Note: the PDK is modified. The flow below ran on IHP SG13G2 with a modified .lib file, in which the cells' delays, pin capacitances and power were randomly rescaled. The results are therefore not those of the original IHP SG13G2. The other PDK files (.lef, .gds, wire RC) are unchanged.

## src/rtl/program_result_monitor_pkg.sv

```systemverilog
// Shared types for the end-of-program result monitor: verdict encoding, FSM states,
// the default runaway-program limit and a saturating counter helper.
package monitor_pkg;

    typedef enum logic [2:0] {
        ST_IDLE       = 3'd0,
        ST_RUN        = 3'd1,
        ST_PASS       = 3'd2,
        ST_FAIL_VALUE = 3'd3,
        ST_FAIL_ORDER = 3'd4,
        ST_FAIL_FETCH = 3'd5,
        ST_TIMEOUT    = 3'd6
    } status_t;

    typedef enum logic [2:0] {
        S_IDLE    = 3'd0,
        S_RUN     = 3'd1,
        S_PASS    = 3'd2,
        S_FAIL    = 3'd3,
        S_TIMEOUT = 3'd4
    } state_t;

    localparam int TIMEOUT_DEFAULT = 10000;

    function automatic logic [31:0] sat_inc32(input logic [31:0] v);
        return (v == 32'hFFFF_FFFF) ? v : v + 32'd1;
    endfunction

endpackage

```

## src/rtl/program_result_monitor_match.sv

```systemverilog
// Combinational slot matcher: finds the lowest-index enabled, not-yet-matched slot whose
// expected address equals the bus address, and reports whether the write data agrees.
module result_check_match #(
    parameter int XLEN       = 32,
    parameter int NUM_CHECKS = 4,
    parameter int IDX_W      = 2
) (
    input  logic [NUM_CHECKS-1:0]      chk_en,
    input  logic [NUM_CHECKS-1:0]      matched,
    input  logic [NUM_CHECKS*XLEN-1:0] chk_addr,
    input  logic [NUM_CHECKS*XLEN-1:0] chk_value,
    input  logic [XLEN-1:0]            mem_adr,
    input  logic [XLEN-1:0]            mem_write_data,
    output logic                       hit,
    output logic [IDX_W-1:0]           hit_index,
    output logic                       data_eq
);

    // Scan high to low so the last assignment wins, leaving the lowest matching slot.
    always_comb begin
        hit       = 1'b0;
        hit_index = '0;
        data_eq   = 1'b0;
        for (int i = NUM_CHECKS - 1; i >= 0; i--) begin
            if (chk_en[i] && !matched[i] && (chk_addr[i*XLEN +: XLEN] == mem_adr)) begin
                hit       = 1'b1;
                hit_index = IDX_W'(i);
                data_eq   = (chk_value[i*XLEN +: XLEN] == mem_write_data);
            end
        end
    end

endmodule

```

## src/rtl/program_result_monitor.sv

```systemverilog
// End-of-program checker: snoops data-memory writes against up to NUM_CHECKS expected
// (address, value) pairs and registers a sticky PASS / FAIL / TIMEOUT verdict.
module program_result_monitor
    import monitor_pkg::*;
#(
    parameter int XLEN           = 32,
    parameter int NUM_CHECKS     = 4,
    parameter int TIMEOUT_CYCLES = TIMEOUT_DEFAULT,
    parameter int ORDERED        = 0,
    localparam int IDX_W         = (NUM_CHECKS > 1) ? $clog2(NUM_CHECKS) : 1
) (
    input  logic                       clk,
    input  logic                       reset,
    input  logic                       start,
    input  logic [NUM_CHECKS-1:0]      chk_en,
    input  logic [NUM_CHECKS*XLEN-1:0] chk_addr,
    input  logic [NUM_CHECKS*XLEN-1:0] chk_value,
    input  logic                       mem_en,
    input  logic                       mem_write_en,
    input  logic [XLEN-1:0]            mem_adr,
    input  logic [XLEN-1:0]            mem_write_data,
    input  logic                       instr_valid,
    output logic                       done,
    output status_t                    status,
    output logic [IDX_W-1:0]           fail_index,
    output logic [XLEN-1:0]            fail_data,
    output logic [NUM_CHECKS-1:0]      matched,
    output logic [31:0]                cycle_count
);

    localparam logic [31:0] TIMEOUT_LIM = 32'(TIMEOUT_CYCLES);

    state_t                     state_q, state_d;
    status_t                    status_q, status_d;
    logic                       done_q, done_d;
    logic [IDX_W-1:0]           fail_index_q, fail_index_d;
    logic [XLEN-1:0]            fail_data_q, fail_data_d;
    logic [NUM_CHECKS-1:0]      matched_q, matched_d;
    logic [31:0]                count_q, count_d;

    logic [NUM_CHECKS-1:0]      en_q;
    logic [NUM_CHECKS*XLEN-1:0] addr_q;
    logic [NUM_CHECKS*XLEN-1:0] value_q;

    logic                       hit;
    logic [IDX_W-1:0]           hit_index;
    logic                       data_eq;
    logic                       snoop;
    logic [IDX_W-1:0]           exp_index;
    logic                       order_ok;
    logic [NUM_CHECKS-1:0]      matched_upd;

    result_check_match #(
        .XLEN       (XLEN),
        .NUM_CHECKS (NUM_CHECKS),
        .IDX_W      (IDX_W)
    ) u_match (
        .chk_en         (en_q),
        .matched        (matched_q),
        .chk_addr       (addr_q),
        .chk_value      (value_q),
        .mem_adr        (mem_adr),
        .mem_write_data (mem_write_data),
        .hit            (hit),
        .hit_index      (hit_index),
        .data_eq        (data_eq)
    );

    assign snoop = mem_en & mem_write_en;

    // Next slot an in-order program must complete: lowest enabled slot still outstanding.
    always_comb begin
        exp_index = '0;
        for (int i = NUM_CHECKS - 1; i >= 0; i--) begin
            if (en_q[i] && !matched_q[i]) begin
                exp_index = IDX_W'(i);
            end
        end
    end

    assign order_ok = (ORDERED == 0) || (hit_index == exp_index);

    always_comb begin
        state_d      = state_q;
        status_d     = status_q;
        done_d       = done_q;
        fail_index_d = fail_index_q;
        fail_data_d  = fail_data_q;
        matched_d    = matched_q;
        count_d      = count_q;
        matched_upd  = matched_q;

        if (start) begin
            state_d      = S_RUN;
            status_d     = ST_RUN;
            done_d       = 1'b0;
            fail_index_d = '0;
            fail_data_d  = '0;
            matched_d    = '0;
            count_d      = '0;
        end else if (state_q == S_RUN) begin
            count_d = sat_inc32(count_q);
            if (snoop && hit && order_ok && data_eq) begin
                matched_upd[hit_index] = 1'b1;
            end

            // Bus faults outrank completion, completion outranks fetch and timeout.
            if (snoop && hit && !order_ok) begin
                state_d      = S_FAIL;
                status_d     = ST_FAIL_ORDER;
                done_d       = 1'b1;
                fail_index_d = hit_index;
                fail_data_d  = mem_write_data;
            end else if (snoop && hit && !data_eq) begin
                state_d      = S_FAIL;
                status_d     = ST_FAIL_VALUE;
                done_d       = 1'b1;
                fail_index_d = hit_index;
                fail_data_d  = mem_write_data;
            end else if (matched_upd == en_q) begin
                state_d   = S_PASS;
                status_d  = ST_PASS;
                done_d    = 1'b1;
                matched_d = matched_upd;
            end else if (!instr_valid) begin
                state_d      = S_FAIL;
                status_d     = ST_FAIL_FETCH;
                done_d       = 1'b1;
                fail_index_d = '0;
                matched_d    = matched_upd;
            end else if (count_d == TIMEOUT_LIM) begin
                state_d   = S_TIMEOUT;
                status_d  = ST_TIMEOUT;
                done_d    = 1'b1;
                matched_d = matched_upd;
            end else begin
                matched_d = matched_upd;
            end
        end
    end

    always_ff @(posedge clk or negedge reset) begin
        if (!reset) begin
            state_q      <= S_IDLE;
            status_q     <= ST_IDLE;
            done_q       <= 1'b0;
            fail_index_q <= '0;
            fail_data_q  <= '0;
            matched_q    <= '0;
            count_q      <= '0;
        end else begin
            state_q      <= state_d;
            status_q     <= status_d;
            done_q       <= done_d;
            fail_index_q <= fail_index_d;
            fail_data_q  <= fail_data_d;
            matched_q    <= matched_d;
            count_q      <= count_d;
        end
    end

    // Check configuration is only consulted in RUN, which is reachable only through start.
    always_ff @(posedge clk) begin
        if (start) begin
            en_q    <= chk_en;
            addr_q  <= chk_addr;
            value_q <= chk_value;
        end
    end

    assign done        = done_q;
    assign status      = status_q;
    assign fail_index  = fail_index_q;
    assign fail_data   = fail_data_q;
    assign matched     = matched_q;
    assign cycle_count = count_q;

endmodule

```

## config.mk

```make
export PLATFORM = ihp-sg13g2
export DESIGN_NAME = program_result_monitor
export DESIGN_NICKNAME = d
export VERILOG_FILES = /design/src/rtl/program_result_monitor_pkg.sv /design/src/rtl/program_result_monitor_match.sv /design/src/rtl/program_result_monitor.sv
export SDC_FILE = /design/constraint.sdc
export NUM_CORES = 1
export LEC_CHECK = 0
export BUFFER_PORTS_ARGS = -buffer_cell sg13g2_buf_2
export CORE_UTILIZATION = 48
export DETAILED_ROUTE_END_ITERATION = 6
export GPL_ROUTABILITY_DRIVEN = 1
export GPL_TIMING_DRIVEN = 0
export LIB_FILES = /design/modified/sg13g2_stdcell_typ_1p20V_25C.lib
export PLACE_DENSITY = 0.87
export SYNTH_ARGS = -nofsm -noshare
export SYNTH_HDL_FRONTEND = slang
export SYNTH_SLANG_ARGS = --single-unit
```

## constraint.sdc

```tcl
create_clock -name clk -period 1.7 [get_ports clk]
set_input_delay 0.255 -clock clk [delete_from_list [all_inputs] [get_ports clk]]
set_output_delay 0.255 -clock clk [all_outputs]
set_load 0.02 [all_outputs]
```

## ihp-sg13g2_excerpts/config.mk

```make
# Some lines of ihp-sg13g2/config.mk
# A value set with ?= is a default, which the design's own settings replace.
export DONT_USE_CELLS += \
sg13g2_lgcp_1 \
sg13g2_sighold \
sg13g2_slgcp_1 \
sg13g2_dfrbp_2
export MIN_ROUTING_LAYER    ?= Metal2
export MAX_ROUTING_LAYER    ?= Metal5
```

## ihp-sg13g2_excerpts/tech.lef

```lef
# Some lines of ihp-sg13g2/lef/sg13g2_tech.lef
LAYER Metal1
  TYPE ROUTING ;
  DIRECTION HORIZONTAL ;
  PITCH 0.42 ;
  WIDTH 0.16 ;
END Metal1
LAYER Metal2
  TYPE ROUTING ;
  DIRECTION VERTICAL ;
  PITCH 0.48 ;
  WIDTH 0.20 ;
END Metal2
LAYER Metal3
  TYPE ROUTING ;
  DIRECTION HORIZONTAL ;
  PITCH 0.42 ;
  WIDTH 0.20 ;
END Metal3
LAYER Metal4
  TYPE ROUTING ;
  DIRECTION VERTICAL ;
  PITCH 0.48 ;
  WIDTH 0.20 ;
END Metal4
LAYER Metal5
  TYPE ROUTING ;
  DIRECTION HORIZONTAL ;
  PITCH 0.42 ;
  WIDTH 0.20 ;
END Metal5
# Some lines of ihp-sg13g2/lef/sg13g2_stdcell.lef
SITE CoreSite
  CLASS CORE ;
  SIZE 0.48 BY 3.78 ;
END CoreSite
```

## ihp-sg13g2_excerpts/setRC.tcl

```tcl
# Some lines of ihp-sg13g2/setRC.tcl
# kohm/um and pF/um, for estimates until the routed wires are extracted.
set_layer_rc -layer Metal2 -resistance 2.53519E-03 -capacitance 1.69121E-04
set_layer_rc -layer Metal3 -resistance 1.54329E-03 -capacitance 1.82832E-04
set_layer_rc -layer Metal4 -resistance 6.31424E-04 -capacitance 1.66454E-04
set_layer_rc -layer Metal5 -resistance 6.84051E-04 -capacitance 8.57431E-05
set_wire_rc -signal -resistance 2.07259E-03 -capacitance 1.73072E-04
set_wire_rc -clock -resistance 2.48603E-03 -capacitance 1.44812E-04
```

## ihp-sg13g2_excerpts/modified/cells.lib

```liberty
/* Modified .lib (not the original IHP SG13G2 values) */
/* Excerpt of the modified library that the flow read. Cells: for some kinds of gate, the type with
   the most total area after synthesis. It also covers part of the worst setup path after synthesis.
   Delay tables are given for some arcs of that path, cut to the rows and columns near its slews and
   loads. Where several tables fit an arc's edges, the slowest sets its delay; tables that set no
   delay on this path are left out. The other tables are samples, cut to their first index points.
   Everything else is left out. */
/* /design/modified/sg13g2_stdcell_typ_1p20V_25C.lib (modified) */
library (sg13g2_stdcell_typ_1p20V_25C) {
  delay_model : table_lookup;
  capacitive_load_unit (1,pf);
  leakage_power_unit : "1pW";
  time_unit : "1ns";
  voltage_unit : "1V";
  nom_voltage : 1.2;
  power_lut_template (POWER_7x7ds1) {
    variable_1 : input_transition_time;
    variable_2 : total_output_net_capacitance;
  }
  lu_table_template (TIMING_DELAY_7x7ds1) {
    variable_1 : input_net_transition;
    variable_2 : total_output_net_capacitance;
  }
  power_lut_template (passive_POWER_7x1ds1) {
    variable_1 : input_transition_time;
  }
  cell (sg13g2_a21oi_1) {
    area : 9.072;
    cell_leakage_power : 145.386;
    pin (Y) {
      direction : "output";
      function : "!((A1*A2)+B1)";
    }
    pin (A1) {
      direction : "input";
      capacitance : 0.00289336;
    }
    pin (A2) {
      direction : "input";
      capacitance : 0.00292751;
    }
    pin (B1) {
      direction : "input";
      capacitance : 0.00276316;
    }
  }
  cell (sg13g2_a221oi_1) {
    area : 14.5152;
    pin (Y) {
      direction : "output";
      function : "!((A1*A2)+(B1*B2)+C1)";
      timing () {
        related_pin : "B2";
        timing_sense : negative_unate;
        timing_type : combinational;
        when : "(A1 * !A2 * B1 * !C1)";
        cell_rise (TIMING_DELAY_7x7ds1) {
          index_1 ("0.0186, 0.0966");
          index_2 ("0.001, 0.0234, 0.039");
          values ( \
            "0.0966024, 0.27621, 0.399738", \
            "0.12264, 0.303831, 0.427658" \
          );
        }
      }
    }
    pin (A1) {
      direction : "input";
      capacitance : 0.00284789;
    }
    pin (A2) {
      direction : "input";
      capacitance : 0.00288237;
    }
    pin (B1) {
      direction : "input";
      capacitance : 0.00280755;
    }
    pin (B2) {
      direction : "input";
      capacitance : 0.00289977;
    }
    pin (C1) {
      direction : "input";
      capacitance : 0.00274166;
    }
  }
  cell (sg13g2_and2_1) {
    area : 9.072;
    cell_leakage_power : 159.628;
    pin (X) {
      direction : "output";
      function : "(A*B)";
      timing () {
        related_pin : "A";
        timing_sense : positive_unate;
        timing_type : combinational;
        cell_rise (TIMING_DELAY_7x7ds1) {
          index_1 ("0.0186, 0.0966, 0.174");
          index_2 ("0.001, 0.0234, 0.039");
          values ( \
            "0.0556899, 0.113469, 0.150179", \
            "0.0827292, 0.141326, 0.177972", \
            "0.100473, 0.159764, 0.1966" \
          );
        }
      }
    }
    pin (A) {
      direction : "input";
      capacitance : 0.00261884;
    }
    pin (B) {
      direction : "input";
      capacitance : 0.0026122;
    }
  }
  cell (sg13g2_buf_1) {
    area : 7.2576;
    cell_leakage_power : 93.7694;
    pin (X) {
      direction : "output";
      function : "A";
    }
    pin (A) {
      direction : "input";
      capacitance : 0.00212759;
    }
  }
  cell (sg13g2_buf_4) {
    area : 14.5152;
    pin (X) {
      direction : "output";
      function : "A";
      timing () {
        related_pin : "A";
        timing_sense : positive_unate;
        timing_type : combinational;
        cell_fall (TIMING_DELAY_7x7ds1) {
          index_1 ("0.0186, 0.0966");
          index_2 ("0.001, 0.0936, 0.156");
          values ( \
            "0.0493312, 0.10005, 0.128027", \
            "0.0788776, 0.130393, 0.158494" \
          );
        }
      }
    }
    pin (A) {
      direction : "input";
      capacitance : 0.00348002;
    }
  }
  cell (sg13g2_dfrbpq_1) {
    area : 48.9888;
    cell_leakage_power : 433.939;
    pin (Q) {
      direction : "output";
      function : "IQ";
      timing () {
        related_pin : "CLK";
        timing_sense : non_unate;
        timing_type : rising_edge;
        cell_rise (TIMING_DELAY_7x7ds1) {
          index_1 ("0.0186, 0.0966, 0.174");
          index_2 ("0.001, 0.0234, 0.039");
          values ( \
            "0.112545, 0.15952, 0.190708", \
            "0.139596, 0.186985, 0.218256", \
            "0.158077, 0.20538, 0.236643" \
          );
        }
      }
    }
    pin (CLK) {
      direction : "input";
      capacitance : 0.00307434;
      internal_power () {
        rise_power (passive_POWER_7x1ds1) {
          index_1 ("0.0186, 0.0966");
          values ( \
            "0.0111573, 0.0107671" \
          );
        }
      }
    }
    pin (D) {
      direction : "input";
      capacitance : 0.00157578;
    }
    pin (RESET_B) {
      direction : "input";
      capacitance : 0.00564619;
    }
    ff (IQ,IQN) {
      clear : "RESET_B'";
      clocked_on : "CLK";
      next_state : "D";
    }
  }
  cell (sg13g2_inv_1) {
    area : 5.4432;
    cell_leakage_power : 54.8128;
    pin (Y) {
      direction : "output";
      function : "!(A)";
      timing () {
        related_pin : "A";
        timing_sense : negative_unate;
        timing_type : combinational;
        cell_rise (TIMING_DELAY_7x7ds1) {
          index_1 ("0.0186, 0.0966");
          index_2 ("0.001, 0.0234, 0.039");
          values ( \
            "0.0246776, 0.101876, 0.153764", \
            "0.0478001, 0.152855, 0.20681" \
          );
        }
      }
    }
    pin (A) {
      direction : "input";
      capacitance : 0.00275275;
    }
  }
  cell (sg13g2_mux2_1) {
    area : 18.144;
    cell_leakage_power : 268.51;
    pin (X) {
      direction : "output";
      function : "(!S*A0)+(S*A1)";
      timing () {
        related_pin : "A0";
        timing_sense : positive_unate;
        timing_type : combinational;
        cell_rise (TIMING_DELAY_7x7ds1) {
          index_1 ("0.0186, 0.0966");
          index_2 ("0.001, 0.0234, 0.039");
          values ( \
            "0.0536561, 0.101618, 0.131766", \
            "0.0777754, 0.125964, 0.156177" \
          );
        }
      }
      internal_power () {
        related_pin : "S";
        rise_power (POWER_7x7ds1) {
          index_1 ("0.0186, 0.0966");
          index_2 ("0.001, 0.0234");
          values ( \
            "0.0087137, 0.00907908", \
            "0.00862601, 0.00897286" \
          );
        }
      }
    }
    pin (A0) {
      direction : "input";
      capacitance : 0.00314202;
    }
    pin (A1) {
      direction : "input";
      capacitance : 0.00325961;
    }
    pin (S) {
      direction : "input";
      capacitance : 0.00570685;
    }
  }
  cell (sg13g2_nand3_1) {
    area : 9.072;
    cell_leakage_power : 98.5188;
    pin (Y) {
      direction : "output";
      function : "!(A*B*C)";
    }
    pin (A) {
      direction : "input";
      capacitance : 0.00342693;
    }
    pin (B) {
      direction : "input";
      capacitance : 0.00358129;
    }
    pin (C) {
      direction : "input";
      capacitance : 0.00354521;
    }
  }
  cell (sg13g2_nand4_1) {
    area : 10.8864;
    pin (Y) {
      direction : "output";
      function : "!(A*B*C*D)";
      timing () {
        related_pin : "D";
        timing_sense : negative_unate;
        timing_type : combinational;
        cell_fall (TIMING_DELAY_7x7ds1) {
          index_1 ("0.0966, 0.174, 0.3294");
          index_2 ("0.001, 0.0234");
          values ( \
            "0.0946508, 0.252287", \
            "0.110055, 0.272689", \
            "0.132666, 0.307993" \
          );
        }
      }
    }
    pin (A) {
      direction : "input";
      capacitance : 0.00341653;
    }
    pin (B) {
      direction : "input";
      capacitance : 0.0035823;
    }
    pin (C) {
      direction : "input";
      capacitance : 0.00360459;
    }
    pin (D) {
      direction : "input";
      capacitance : 0.00356921;
    }
  }
  cell (sg13g2_nor2_1) {
    area : 7.2576;
    pin (Y) {
      direction : "output";
      function : "!(A+B)";
      timing () {
        related_pin : "A";
        timing_sense : negative_unate;
        timing_type : combinational;
        cell_fall (TIMING_DELAY_7x7ds1) {
          index_1 ("0.0966, 0.174");
          index_2 ("0.001, 0.0234");
          values ( \
            "0.0498936, 0.11955", \
            "0.0645175, 0.153886" \
          );
        }
      }
    }
    pin (A) {
      direction : "input";
      capacitance : 0.00304068;
    }
    pin (B) {
      direction : "input";
      capacitance : 0.00291906;
    }
  }
  cell (sg13g2_nor4_1) {
    area : 10.8864;
    cell_leakage_power : 133.681;
    pin (Y) {
      direction : "output";
      function : "!(A+B+C+D)";
    }
    pin (A) {
      direction : "input";
      capacitance : 0.00298675;
    }
    pin (B) {
      direction : "input";
      capacitance : 0.003003;
    }
    pin (C) {
      direction : "input";
      capacitance : 0.00297233;
    }
    pin (D) {
      direction : "input";
      capacitance : 0.00283259;
    }
  }
  cell (sg13g2_o21ai_1) {
    area : 9.072;
    cell_leakage_power : 135.505;
    pin (Y) {
      direction : "output";
      function : "!((A1+A2)*B1)";
      timing () {
        related_pin : "A1";
        timing_sense : negative_unate;
        timing_type : combinational;
        cell_rise (TIMING_DELAY_7x7ds1) {
          index_1 ("0.0186, 0.0966");
          index_2 ("0.001, 0.0234");
          values ( \
            "0.0481259, 0.161011", \
            "0.0686508, 0.184343" \
          );
        }
      }
    }
    pin (A1) {
      direction : "input";
      capacitance : 0.0034727;
    }
    pin (A2) {
      direction : "input";
      capacitance : 0.00344082;
    }
    pin (B1) {
      direction : "input";
      capacitance : 0.00330592;
    }
  }
  cell (sg13g2_or4_1) {
    area : 14.5152;
    cell_leakage_power : 192.369;
    pin (X) {
      direction : "output";
      function : "(A+B+C+D)";
      timing () {
        related_pin : "A";
        timing_sense : positive_unate;
        timing_type : combinational;
        cell_fall (TIMING_DELAY_7x7ds1) {
          index_1 ("0.0186, 0.0966, 0.174");
          index_2 ("0.001, 0.0234");
          values ( \
            "0.191915, 0.281491", \
            "0.218885, 0.30844", \
            "0.238341, 0.32854" \
          );
        }
      }
    }
    pin (A) {
      direction : "input";
      capacitance : 0.00227731;
    }
    pin (B) {
      direction : "input";
      capacitance : 0.00219749;
    }
    pin (C) {
      direction : "input";
      capacitance : 0.00216866;
    }
    pin (D) {
      direction : "input";
      capacitance : 0.00209642;
    }
  }
  cell (sg13g2_tiehi) {
    area : 7.2576;
    cell_leakage_power : 62.7114;
    pin (L_HI) {
      direction : "output";
      function : "1";
    }
  }
  cell (sg13g2_xor2_1) {
    area : 14.5152;
    cell_leakage_power : 195.906;
    pin (X) {
      direction : "output";
      function : "(A^B)";
      timing () {
        related_pin : "A";
        timing_sense : positive_unate;
        timing_type : combinational;
        when : "!B";
        cell_fall (TIMING_DELAY_7x7ds1) {
          index_1 ("0.0186, 0.0966");
          index_2 ("0.001, 0.0234, 0.039");
          values ( \
            "0.104312, 0.177536, 0.219679", \
            "0.138733, 0.213164, 0.255516" \
          );
        }
      }
      internal_power () {
        related_pin : "B";
        rise_power (POWER_7x7ds1) {
          index_1 ("0.0186, 0.0966");
          index_2 ("0.001, 0.0234, 0.039");
          values ( \
            "0.00964801, 0.00907952, 0.00878562", \
            "0.00870185, 0.00862647, 0.00843658" \
          );
        }
      }
    }
    pin (A) {
      direction : "input";
      capacitance : 0.00453876;
    }
    pin (B) {
      direction : "input";
      capacitance : 0.00405713;
    }
  }
}
```

Results with the modified .lib:
Yosys cells after proc, flatten, opt, wreduce, memory -nomap -nowiden

Cells that the tools add are included.

Flip-flop bits (word level): 337
Input port bits: 330
Output and inout bits: 74

Add/subtract/negate cells: 1
Magnitude comparators: 2
Eq/ne operators: 16
Multiplexer cells: 49
Bitwise operators: 2
Reduce and logical (&&, ||, !) cells: 23

Operator list:

| kind                    | count |
|---|---|
| $eq A32 B32 Y1          | 8 |
| $mux W32                | 6 |
| $mux W3                 | 12 |
| $add A32 B1 Y32 const B | 1 |
| $eq A32 B14 Y1 const B  | 1 |
| $eq A32 B32 Y1 const B  | 1 |
| $mux W4                 | 6 |
| $mux W2                 | 9 |
| $mux W1                 | 15 |
| $logic_and A1 B1 Y1     | 12 |
| $reduce_and A2 Y1       | 3 |
| $logic_not A1 Y1        | 5 |
| $ne A5 B2 Y1 const B    | 1 |
| $eq A4 B4 Y1            | 1 |
| $or A4 B4 Y4            | 1 |
| $reduce_bool A2 Y1      | 2 |
| $eq A3 B1 Y1 const B    | 1 |
| $lt A2 B3 Y1 const B    | 1 |
| $ne A3 B2 Y1 const B    | 1 |
| $ne A3 B3 Y1 const B    | 1 |
| $reduce_and A3 Y1       | 1 |
| $demux W1 S2            | 1 |
| $ge A2 B1 Y1 const B    | 1 |
| $ne A2 B2 Y1 const B    | 1 |
| $and A1 B1 Y1           | 1 |

Depth between registers and ports, before layout

Depth after elaboration: 20
Mapped depth: 15
Mapped depth without buffers: 9

By module

From an unflattened synthesis, not the netlist that was laid out.

Cells, all modules: 1389
Area total of the unflattened synthesis: 30132.2 µm²

By module, submodules not included:

| module                 | instances | cells an instance | area an instance (µm²) | seq. area each (µm²) |
|---|---|---|---|---|
| program_result_monitor | 1         | 1021              | 25208.0                | 16460.2 |
| result_check_match     | 1         | 368               | 4924.2                 | 0.0 |

Worst setup path before layout

OpenSTA, ideal clock, no wires.

Path kind: input-to-reg
Start: input mem_adr[21]
End: register state_q[0]
Library setup time: 0.083 ns
Arrival: 1.615 ns
Data required time: 1.617 ns
Setup slack: 0.002 ns
Stages on the path: 11
Path buffers: 2
Cell sequence: buf_4 -> xor2_1 -> nor4_2 -> nand4_1 -> or4_1 -> buf_4 -> nor4_2 -> nor2_1 -> a221oi_1 -> a21o_2 -> a21o_1

Word-level cells in the longest chain between the ends: 19
Elaborated cells between the ends (all ways): 40
Those cells by class: order compare (2); eq/ne (6); mux (21); bitwise (1); reduce/logical (10)

Ends and longest elaborated chain:

| what                                                                      | line                               | source |
|---|---|---|
| start, declared                                                           | program_result_monitor.sv:20       | `input logic [XLEN-1:0] mem_adr,` |
| $eq A32 B32 Y1                                                            | program_result_monitor_match.sv:25 | `if (chk_en[i] && !matched[i] && (chk_addr[i*XLEN +: XLEN] == mem_adr)) begin` |
| $logic_and A1 B1 Y1                                                       | program_result_monitor_match.sv:25 |  |
| $mux W2 (4 in series)                                                     | program_result_monitor_match.sv:25 |  |
| $lt A2 B3 Y1 (not written as such) / $ge A2 B1 Y1 (equally long branches) | program_result_monitor.sv:104      | `matched_upd[hit_index] = 1'b1;` |
| $logic_and A1 B1 Y1 (not written as such)                                 | program_result_monitor.sv:104      |  |
| $mux W1 (not written as such)                                             | program_result_monitor.sv:104      |  |
| $demux W1 S2                                                              | program_result_monitor.sv:104      |  |
| $or A4 B4 Y4 (no source line)                                             | -                                  |  |
| $mux W4                                                                   | program_result_monitor.sv:103      | `if (snoop && hit && order_ok && data_eq) begin` |
| $mux W4                                                                   | program_result_monitor.sv:101      | `end else if (state_q == S_RUN) begin` |
| $mux W4                                                                   | program_result_monitor.sv:93       | `if (start) begin` |
| $eq A4 B4 Y1                                                              | program_result_monitor.sv:120      | `end else if (matched_upd == en_q) begin` |
| $mux W3                                                                   | program_result_monitor.sv:120      |  |
| $mux W3                                                                   | program_result_monitor.sv:114      | `end else if (snoop && hit && !data_eq) begin` |
| $mux W3                                                                   | program_result_monitor.sv:101      |  |
| $mux W3                                                                   | program_result_monitor.sv:93       |  |
| end signal, assigned                                                      | program_result_monitor.sv:152      | `state_q <= state_d;` |
| end, declared                                                             | program_result_monitor.sv:33       | `state_t state_q, state_d;` |

Parallel ways exist; a longest one is shown, timed or not. The select of a mux whose other input is x is not followed.
A chain may end at the register's enable or synchronous reset.

Worst setup path after layout

Start: register addr_q[36]
End: register state_q[0]

Word-level cells in the longest chain between the ends: 17
Elaborated cells between the ends (all ways): 28
Those cells by class: order compare (2); eq/ne (3); mux (15); bitwise (1); reduce/logical (7)

Ends and longest elaborated chain:

| what                                                                      | line                               | source |
|---|---|---|
| start, declared                                                           | program_result_monitor.sv:42       | `logic [NUM_CHECKS*XLEN-1:0] addr_q;` |
| start signal, assigned                                                    | program_result_monitor.sv:166      | `addr_q <= chk_addr;` |
| $eq A32 B32 Y1 (*)                                                        | program_result_monitor_match.sv:25 |  |
| $logic_and A1 B1 Y1 (*)                                                   | program_result_monitor_match.sv:25 |  |
| $mux W2 (2 in series)                                                     | program_result_monitor_match.sv:25 |  |
| $lt A2 B3 Y1 (not written as such) / $ge A2 B1 Y1 (equally long branches) | program_result_monitor.sv:104      |  |
| $logic_and A1 B1 Y1 (not written as such)                                 | program_result_monitor.sv:104      |  |
| $mux W1 (not written as such)                                             | program_result_monitor.sv:104      |  |
| $demux W1 S2                                                              | program_result_monitor.sv:104      |  |
| $or A4 B4 Y4 (no source line)                                             | -                                  |  |
| $mux W4                                                                   | program_result_monitor.sv:103      |  |
| $mux W4                                                                   | program_result_monitor.sv:101      |  |
| $mux W4                                                                   | program_result_monitor.sv:93       |  |
| $eq A4 B4 Y1                                                              | program_result_monitor.sv:120      |  |
| $mux W3                                                                   | program_result_monitor.sv:120      |  |
| $mux W3                                                                   | program_result_monitor.sv:114      |  |
| $mux W3                                                                   | program_result_monitor.sv:101      |  |
| $mux W3                                                                   | program_result_monitor.sv:93       |  |

Every way passes the cells marked *; elsewhere a longest branch is shown, timed or not. The select of a mux whose other input is x is not followed.

The excerpt's cells in the synthesized netlist

Instances and area:

| library cell     | count | area of all instances (µm²) |
|---|---|---|
| dfrbpq_1         | 336   | 16460.2 |
| mux2_1           | 260   | 4717.4 |
| xor2_1           | 163   | 2366.0 |
| buf_1            | 113   | 820.1 |
| nor4_1           | 70    | 762.0 |
| a21oi_1          | 67    | 607.8 |
| nand3_1          | 65    | 589.7 |
| o21ai_1          | 46    | 417.3 |
| nand4_1          | 38    | 413.7 |
| buf_4            | 23    | 333.8 |
| nor2_1           | 37    | 268.5 |
| and2_1           | 21    | 190.5 |
| a221oi_1         | 8     | 116.1 |
| inv_1            | 18    | 98.0 |
| or4_1            | 4     | 58.1 |
| tiehi            | 1     | 7.3 |
| other types (16) | 277   | 3162.5 |
| all cells        | 1547  | 31389.1 |

Slew, load and delay along the worst setup path after synthesis

OpenSTA, ideal clock, no wires.

Path kind: input-to-reg
Arrival at the input port: 0.2550 ns

Arc by arc:

| library cell | timing arc | edge in and out | slew at the input (ns) | fanout | output load (pF) | arc delay (ns) | output arrival (ns) |
|---|---|---|---|---|---|---|---|
| buf_4        | A to X     | fall to fall    | 0.0000                 | 5      | 0.0187           | 0.0519         | 0.3069 |
| xor2_1       | A to X     | fall to fall    | 0.0226                 | 2      | 0.0088           | 0.1318         | 0.4387 |
| nor4_2       | A to Y     | fall to rise    | 0.0861                 | 1      | 0.0037           | 0.1451         | 0.5838 |
| nand4_1      | D to Y     | rise to fall    | 0.0968                 | 2      | 0.0081           | 0.1446         | 0.7284 |
| or4_1        | A to X     | fall to fall    | 0.1161                 | 1      | 0.0033           | 0.2331         | 0.9615 |
| buf_4        | A to X     | fall to fall    | 0.0447                 | 4      | 0.0145           | 0.0667         | 1.0282 |
| nor4_2       | D to Y     | fall to rise    | 0.0214                 | 3      | 0.0116           | 0.1235         | 1.1516 |
| nor2_1       | A to Y     | rise to fall    | 0.1573                 | 1      | 0.0028           | 0.0683         | 1.2200 |
| a221oi_1     | B2 to Y    | fall to rise    | 0.0440                 | 3      | 0.0092           | 0.1714         | 1.3914 |
| a21o_2       | A1 to X    | rise to rise    | 0.1657                 | 2      | 0.0057           | 0.1409         | 1.5322 |
| a21o_1       | A2 to X    | rise to rise    | 0.0315                 | 1      | 0.0016           | 0.0828         | 1.6150 |

Arrival: 1.6150 ns
Data required time: 1.6165 ns
Setup slack: 0.0015 ns

Results with the modified .lib:
==> results.py <==
metrics = {
    "clocking": {
        "numCtsBuffers": 51,
        "clkTransAtPathRegs_ns": 0.02,
        "cts_root_buf": "buf_8",
        "cts_tree": "built",
        "htree_levels": 3,
        "cts_sinks": 336,
        "clk_latency_ns": 0.25,
        "ctsHoldBuffers": 0,
        "cts_buffer_depth": 3,
    },
    "setup_path": {
        "worstSetupEndpointType": "register",
        "worstPathArrival_ns": 1.92,
        "ff2ff_path_depth": 14,
        "cp_slowest_cell": "xor2_1",
        "critPathKind": "reg -> reg",
        "path_buf_inv": 5,
        "critPathRequiredTime_ns": 1.86,
        "cpMostUsedCell": "buf_2",
        "path_cells": "xor2_1 > nor4_2 > buf_2 > nand4_1 > buf_2 > nor4_2 > buf_2 > nand3_1 > a221oi_1 > buf_2 > a221oi_1 > buf_2 > a21o_2 > a21o_1",
        "reg2reg_setup_slack_ns": -0.06,
        "startpoint_type": "register",
        "cp_top_family": "buffers and inverters",
        "path_max_fanout": 3,
        "r2r-end": "state_q[0]$_DFFE_PN0P_",
        "reg2reg_from": "addr_q[36]$_DFFE_PP_",
        "max_stage_delay_ns": 0.16,
    },
    "synth": {
        "ys_top_cells_by_count": "dfrbpq_1, mux2_1, xor2_1, buf_1, xnor2_1",
        "ys_dominant_reg_cell": "dfrbpq_1",
        "synth_cell_types": 32,
        "yosys.area.top_type_share_pct": 52.44,
        "postSynthAreaPerCell_um2": 20.29,
        "synth_area_leaders": "dfrbpq_1, mux2_1, xor2_1",
        "syn_area_um2": 31390,
        "yosysMostFrequentCell": "dfrbpq_1",
        "seq_area_frac_synth_pct": 52.44,
        "yosys_register_bits": 336,
        "yosys_warnings": 1,
        "synthCells": 1547,
        "synth_largest_area_cell": "dfrbpq_1",
    },
    "floorplanning": {
        "die_w_um": 290.7,
        "initial_core_util_pct": 48.54,
        "design.core.area_um2": 64670,
        "pin_count": 404,
        "rows": 67,
        "die_h_um": 290.7,
        "die_area_um2": 84520,
        "taps": 0,
    },
    "grt": {
        "antenna_found_initial": 0,
        "gr-usage-all-layers_pct": 12.96,
        "grt_pass1_vias": 14360,
        "grt_max_degree": 9,
        "overflow": 0,
        "grt_first_pass_wirelength_mm": 120.4,
    },
    "power_and_ir_drop": {
        "pwr-share-comb_pct": 10.1,
        "clkPwrFrac_pct": 37.2,
        "pwr-share-seq_pct": 52.7,
        "p_sw_share_pct": 17.14,
        "p_sw_mw": 3.799,
        "leakagePower_nw": 1903,
        "cellInternalPower_mw": 18.37,
        "power.density_nw_per_um2": 546.6,
        "vdd_drop_max_mv": 7.573,
    },
    "cells_and_area": {
        "antennaDiodeCount": 0,
        "post-route-cell-area_um2": 40560,
        "drive_gt1_share_pct": 25.55,
        "syn_to_final_growth_pct": 29.21,
        "stdcell_count": 2325,
        "nNetsFinal": 2651,
    },
    "sta": {
        "timing.fmax_mhz": 569.6,
        "setup_slack_ns": -0.05551,
        "period_minus_slack_ns": 1.756,
        "drv_fanout": 0,
        "post-route-period-util_pct": 103.3,
        "slew_violations": 0,
        "hold_viol_final": 0,
        "tightest_slew_ns": 0.2968,
        "grt_setup_unrepaired": "yes",
        "tns_ns": -0.1572,
        "hold_slack_ns": 0.1425,
        "setup_violations": 11,
        "skew_ns": 0.01030,
        "max_slew_margin_pct": 88.16,
    },
    "status": {
        "violations": "setup timing",
        "status": "complete, but fails checks",
    },
    "routing": {
        "drt_iter0_drc": 1379,
        "routed_wirelength_mm": 86.84,
        "avgRoutedWirePerCell_um": 37.35,
        "viasPerCell": 6.188,
        "drc": 0,
        "firstDrtPassIters": 5,
        "detail-route-antenna-nets": 0,
        "dr_total_vias": 14388,
    },
    "worst_hold_path": {
        "hp-start": "chk_addr[18]",
        "hp-class": "in -> reg",
        "worst_hold_path.endpoint": "addr_q[18]$_DFFE_PP_",
        "min_path_cells": 2,
    },
    "placement": {
        "dp_slack_ns": -0.8073,
        "dp_hpwl_mm": 69.30,
        "dpl_cell_area_um2": 36790,
        "gp_congestion": 0.5707,
        "numPortBuffers": 338,
        "dp_cells": 2206,
    },
    "run": {
        "maxCapViolCount": 0,
    },
}
-- what timing repair did --
item                                    CTS  global route
setup buffers                            36            37
pin swaps                                25            59
gates resized for setup                  57            94
endpoints found under the setup margin   41            49
-- final cells by class --
cell class,instances,area (um2)
tie,260,1887
inverter,18,97.98
multi-input combinational,1023,13800
timing repair buffer,465,4378
buffer,166,1530
sequential,336,16470
fill,2998,24120
clock buffer,57,2390
-- power by group through the flow --
stage | combinational [mW] | sequential, mW | clock, mW
6_report | 2.23 | 11.7 | 8.26
5_1_grt | 2.38 | 11.7 | 8.54
4_1_cts | 2.11 | 11.7 | 8.26
3_5_place_dp | 2.06 | 11.7 | 0
3_3_place_gp | 1.96 | 11.7 | 0
2_1_floorplan | 1.37 | 11.6 | 0
-- through the flow --
| step | power (mW) | util [%] |
|---|---|---|
| after floorplan | 13.00 | - |
| after global placement | 13.67 | 56.18 |
| after detailed placement | 13.79 | 56.88 |
| after CTS | 22.04 | 61.51 |
| after global routing | 22.65 | 62.71 |
| final | 22.17 | 62.71 |
-- state kept, by name, indices dropped and copies added (netlist names) --
| signal | cells |
|---|---|
| cycle_count | 32 |
| fail_data | 32 |
| fail_index | 2 |
| done | 1 |
| matched | 4 |
| addr_q | 128 |
| value_q | 128 |
| state_q | 3 |
| en_q | 4 |
| status | 2 |
-- worst max-delay path by stage --
stage,startpoint,to,slack (ns),cells past startpoint
global placement,mem_write_data[9],state_q[0]$_DFFE_PN0P_,-0.62,11
CTS,addr_q[36]$_DFFE_PP_,state_q[0]$_DFFE_PN0P_,-0.03,12
global route,addr_q[36]$_DFFE_PP_,state_q[0]$_DFFE_PN0P_,-0.13,13
floorplan,mem_adr[21],state_q[0]$_DFFE_PN0P_,0.002,11
detailed placement,mem_write_data[9],state_q[0]$_DFFE_PN0P_,-0.81,12
finish,addr_q[36]$_DFFE_PP_,state_q[0]$_DFFE_PN0P_,-0.06,14
-- placed cells by master, fill, tap and decap left out, types with 8 or more instances in the layout --
| master | n |
|---|---|
| xnor2_1 | 86 |
| nor2_1 | 32 |
| nor4_1 | 54 |
| tiehi | 260 |
| mux2_1 | 260 |
| nand3_1 | 65 |
| buf_8 | 28 |
| buf_2 | 386 |
| buf_1 | 195 |
| a21oi_1 | 40 |
| and2_1 | 21 |
| nor2b_1 | 26 |
| a21oi_2 | 27 |
| buf_16 | 51 |
| a221oi_1 | 8 |
| nand2_1 | 34 |
| nor4_2 | 29 |
| xor2_1 | 163 |
| inv_1 | 18 |
| nand2_2 | 30 |
| buf_4 | 28 |
| o21ai_1 | 46 |
| dfrbpq_1 | 330 |
| nand4_1 | 38 |
| nor3_1 | 14 |
-- routing by layer --
layer | share of wire (%) | global-route usage, % | vias to the layer above | wire (um)
Metal2 | 49 | 31.34 | 6768 | 42920
Metal1 | - | - | 6905 | -
Metal4 | 7.0 | 1.559 | 12 | 6117
Metal5 | 0.097 | 0 | - | 84
Metal3 | 43 | 20.18 | 703 | 37730
-- cells by family after synthesis --
group                     share of synthesized area, %
DFF                                              52.44
other                                          0.02312
buffers and inverters                            5.035
AOI/OAI and AO/OA                                3.959
xor gates and xnor gates                         11.51
muxes                                            15.03
and+or+nand+nor                                  12.00
(Power assumes the default switching activity.)
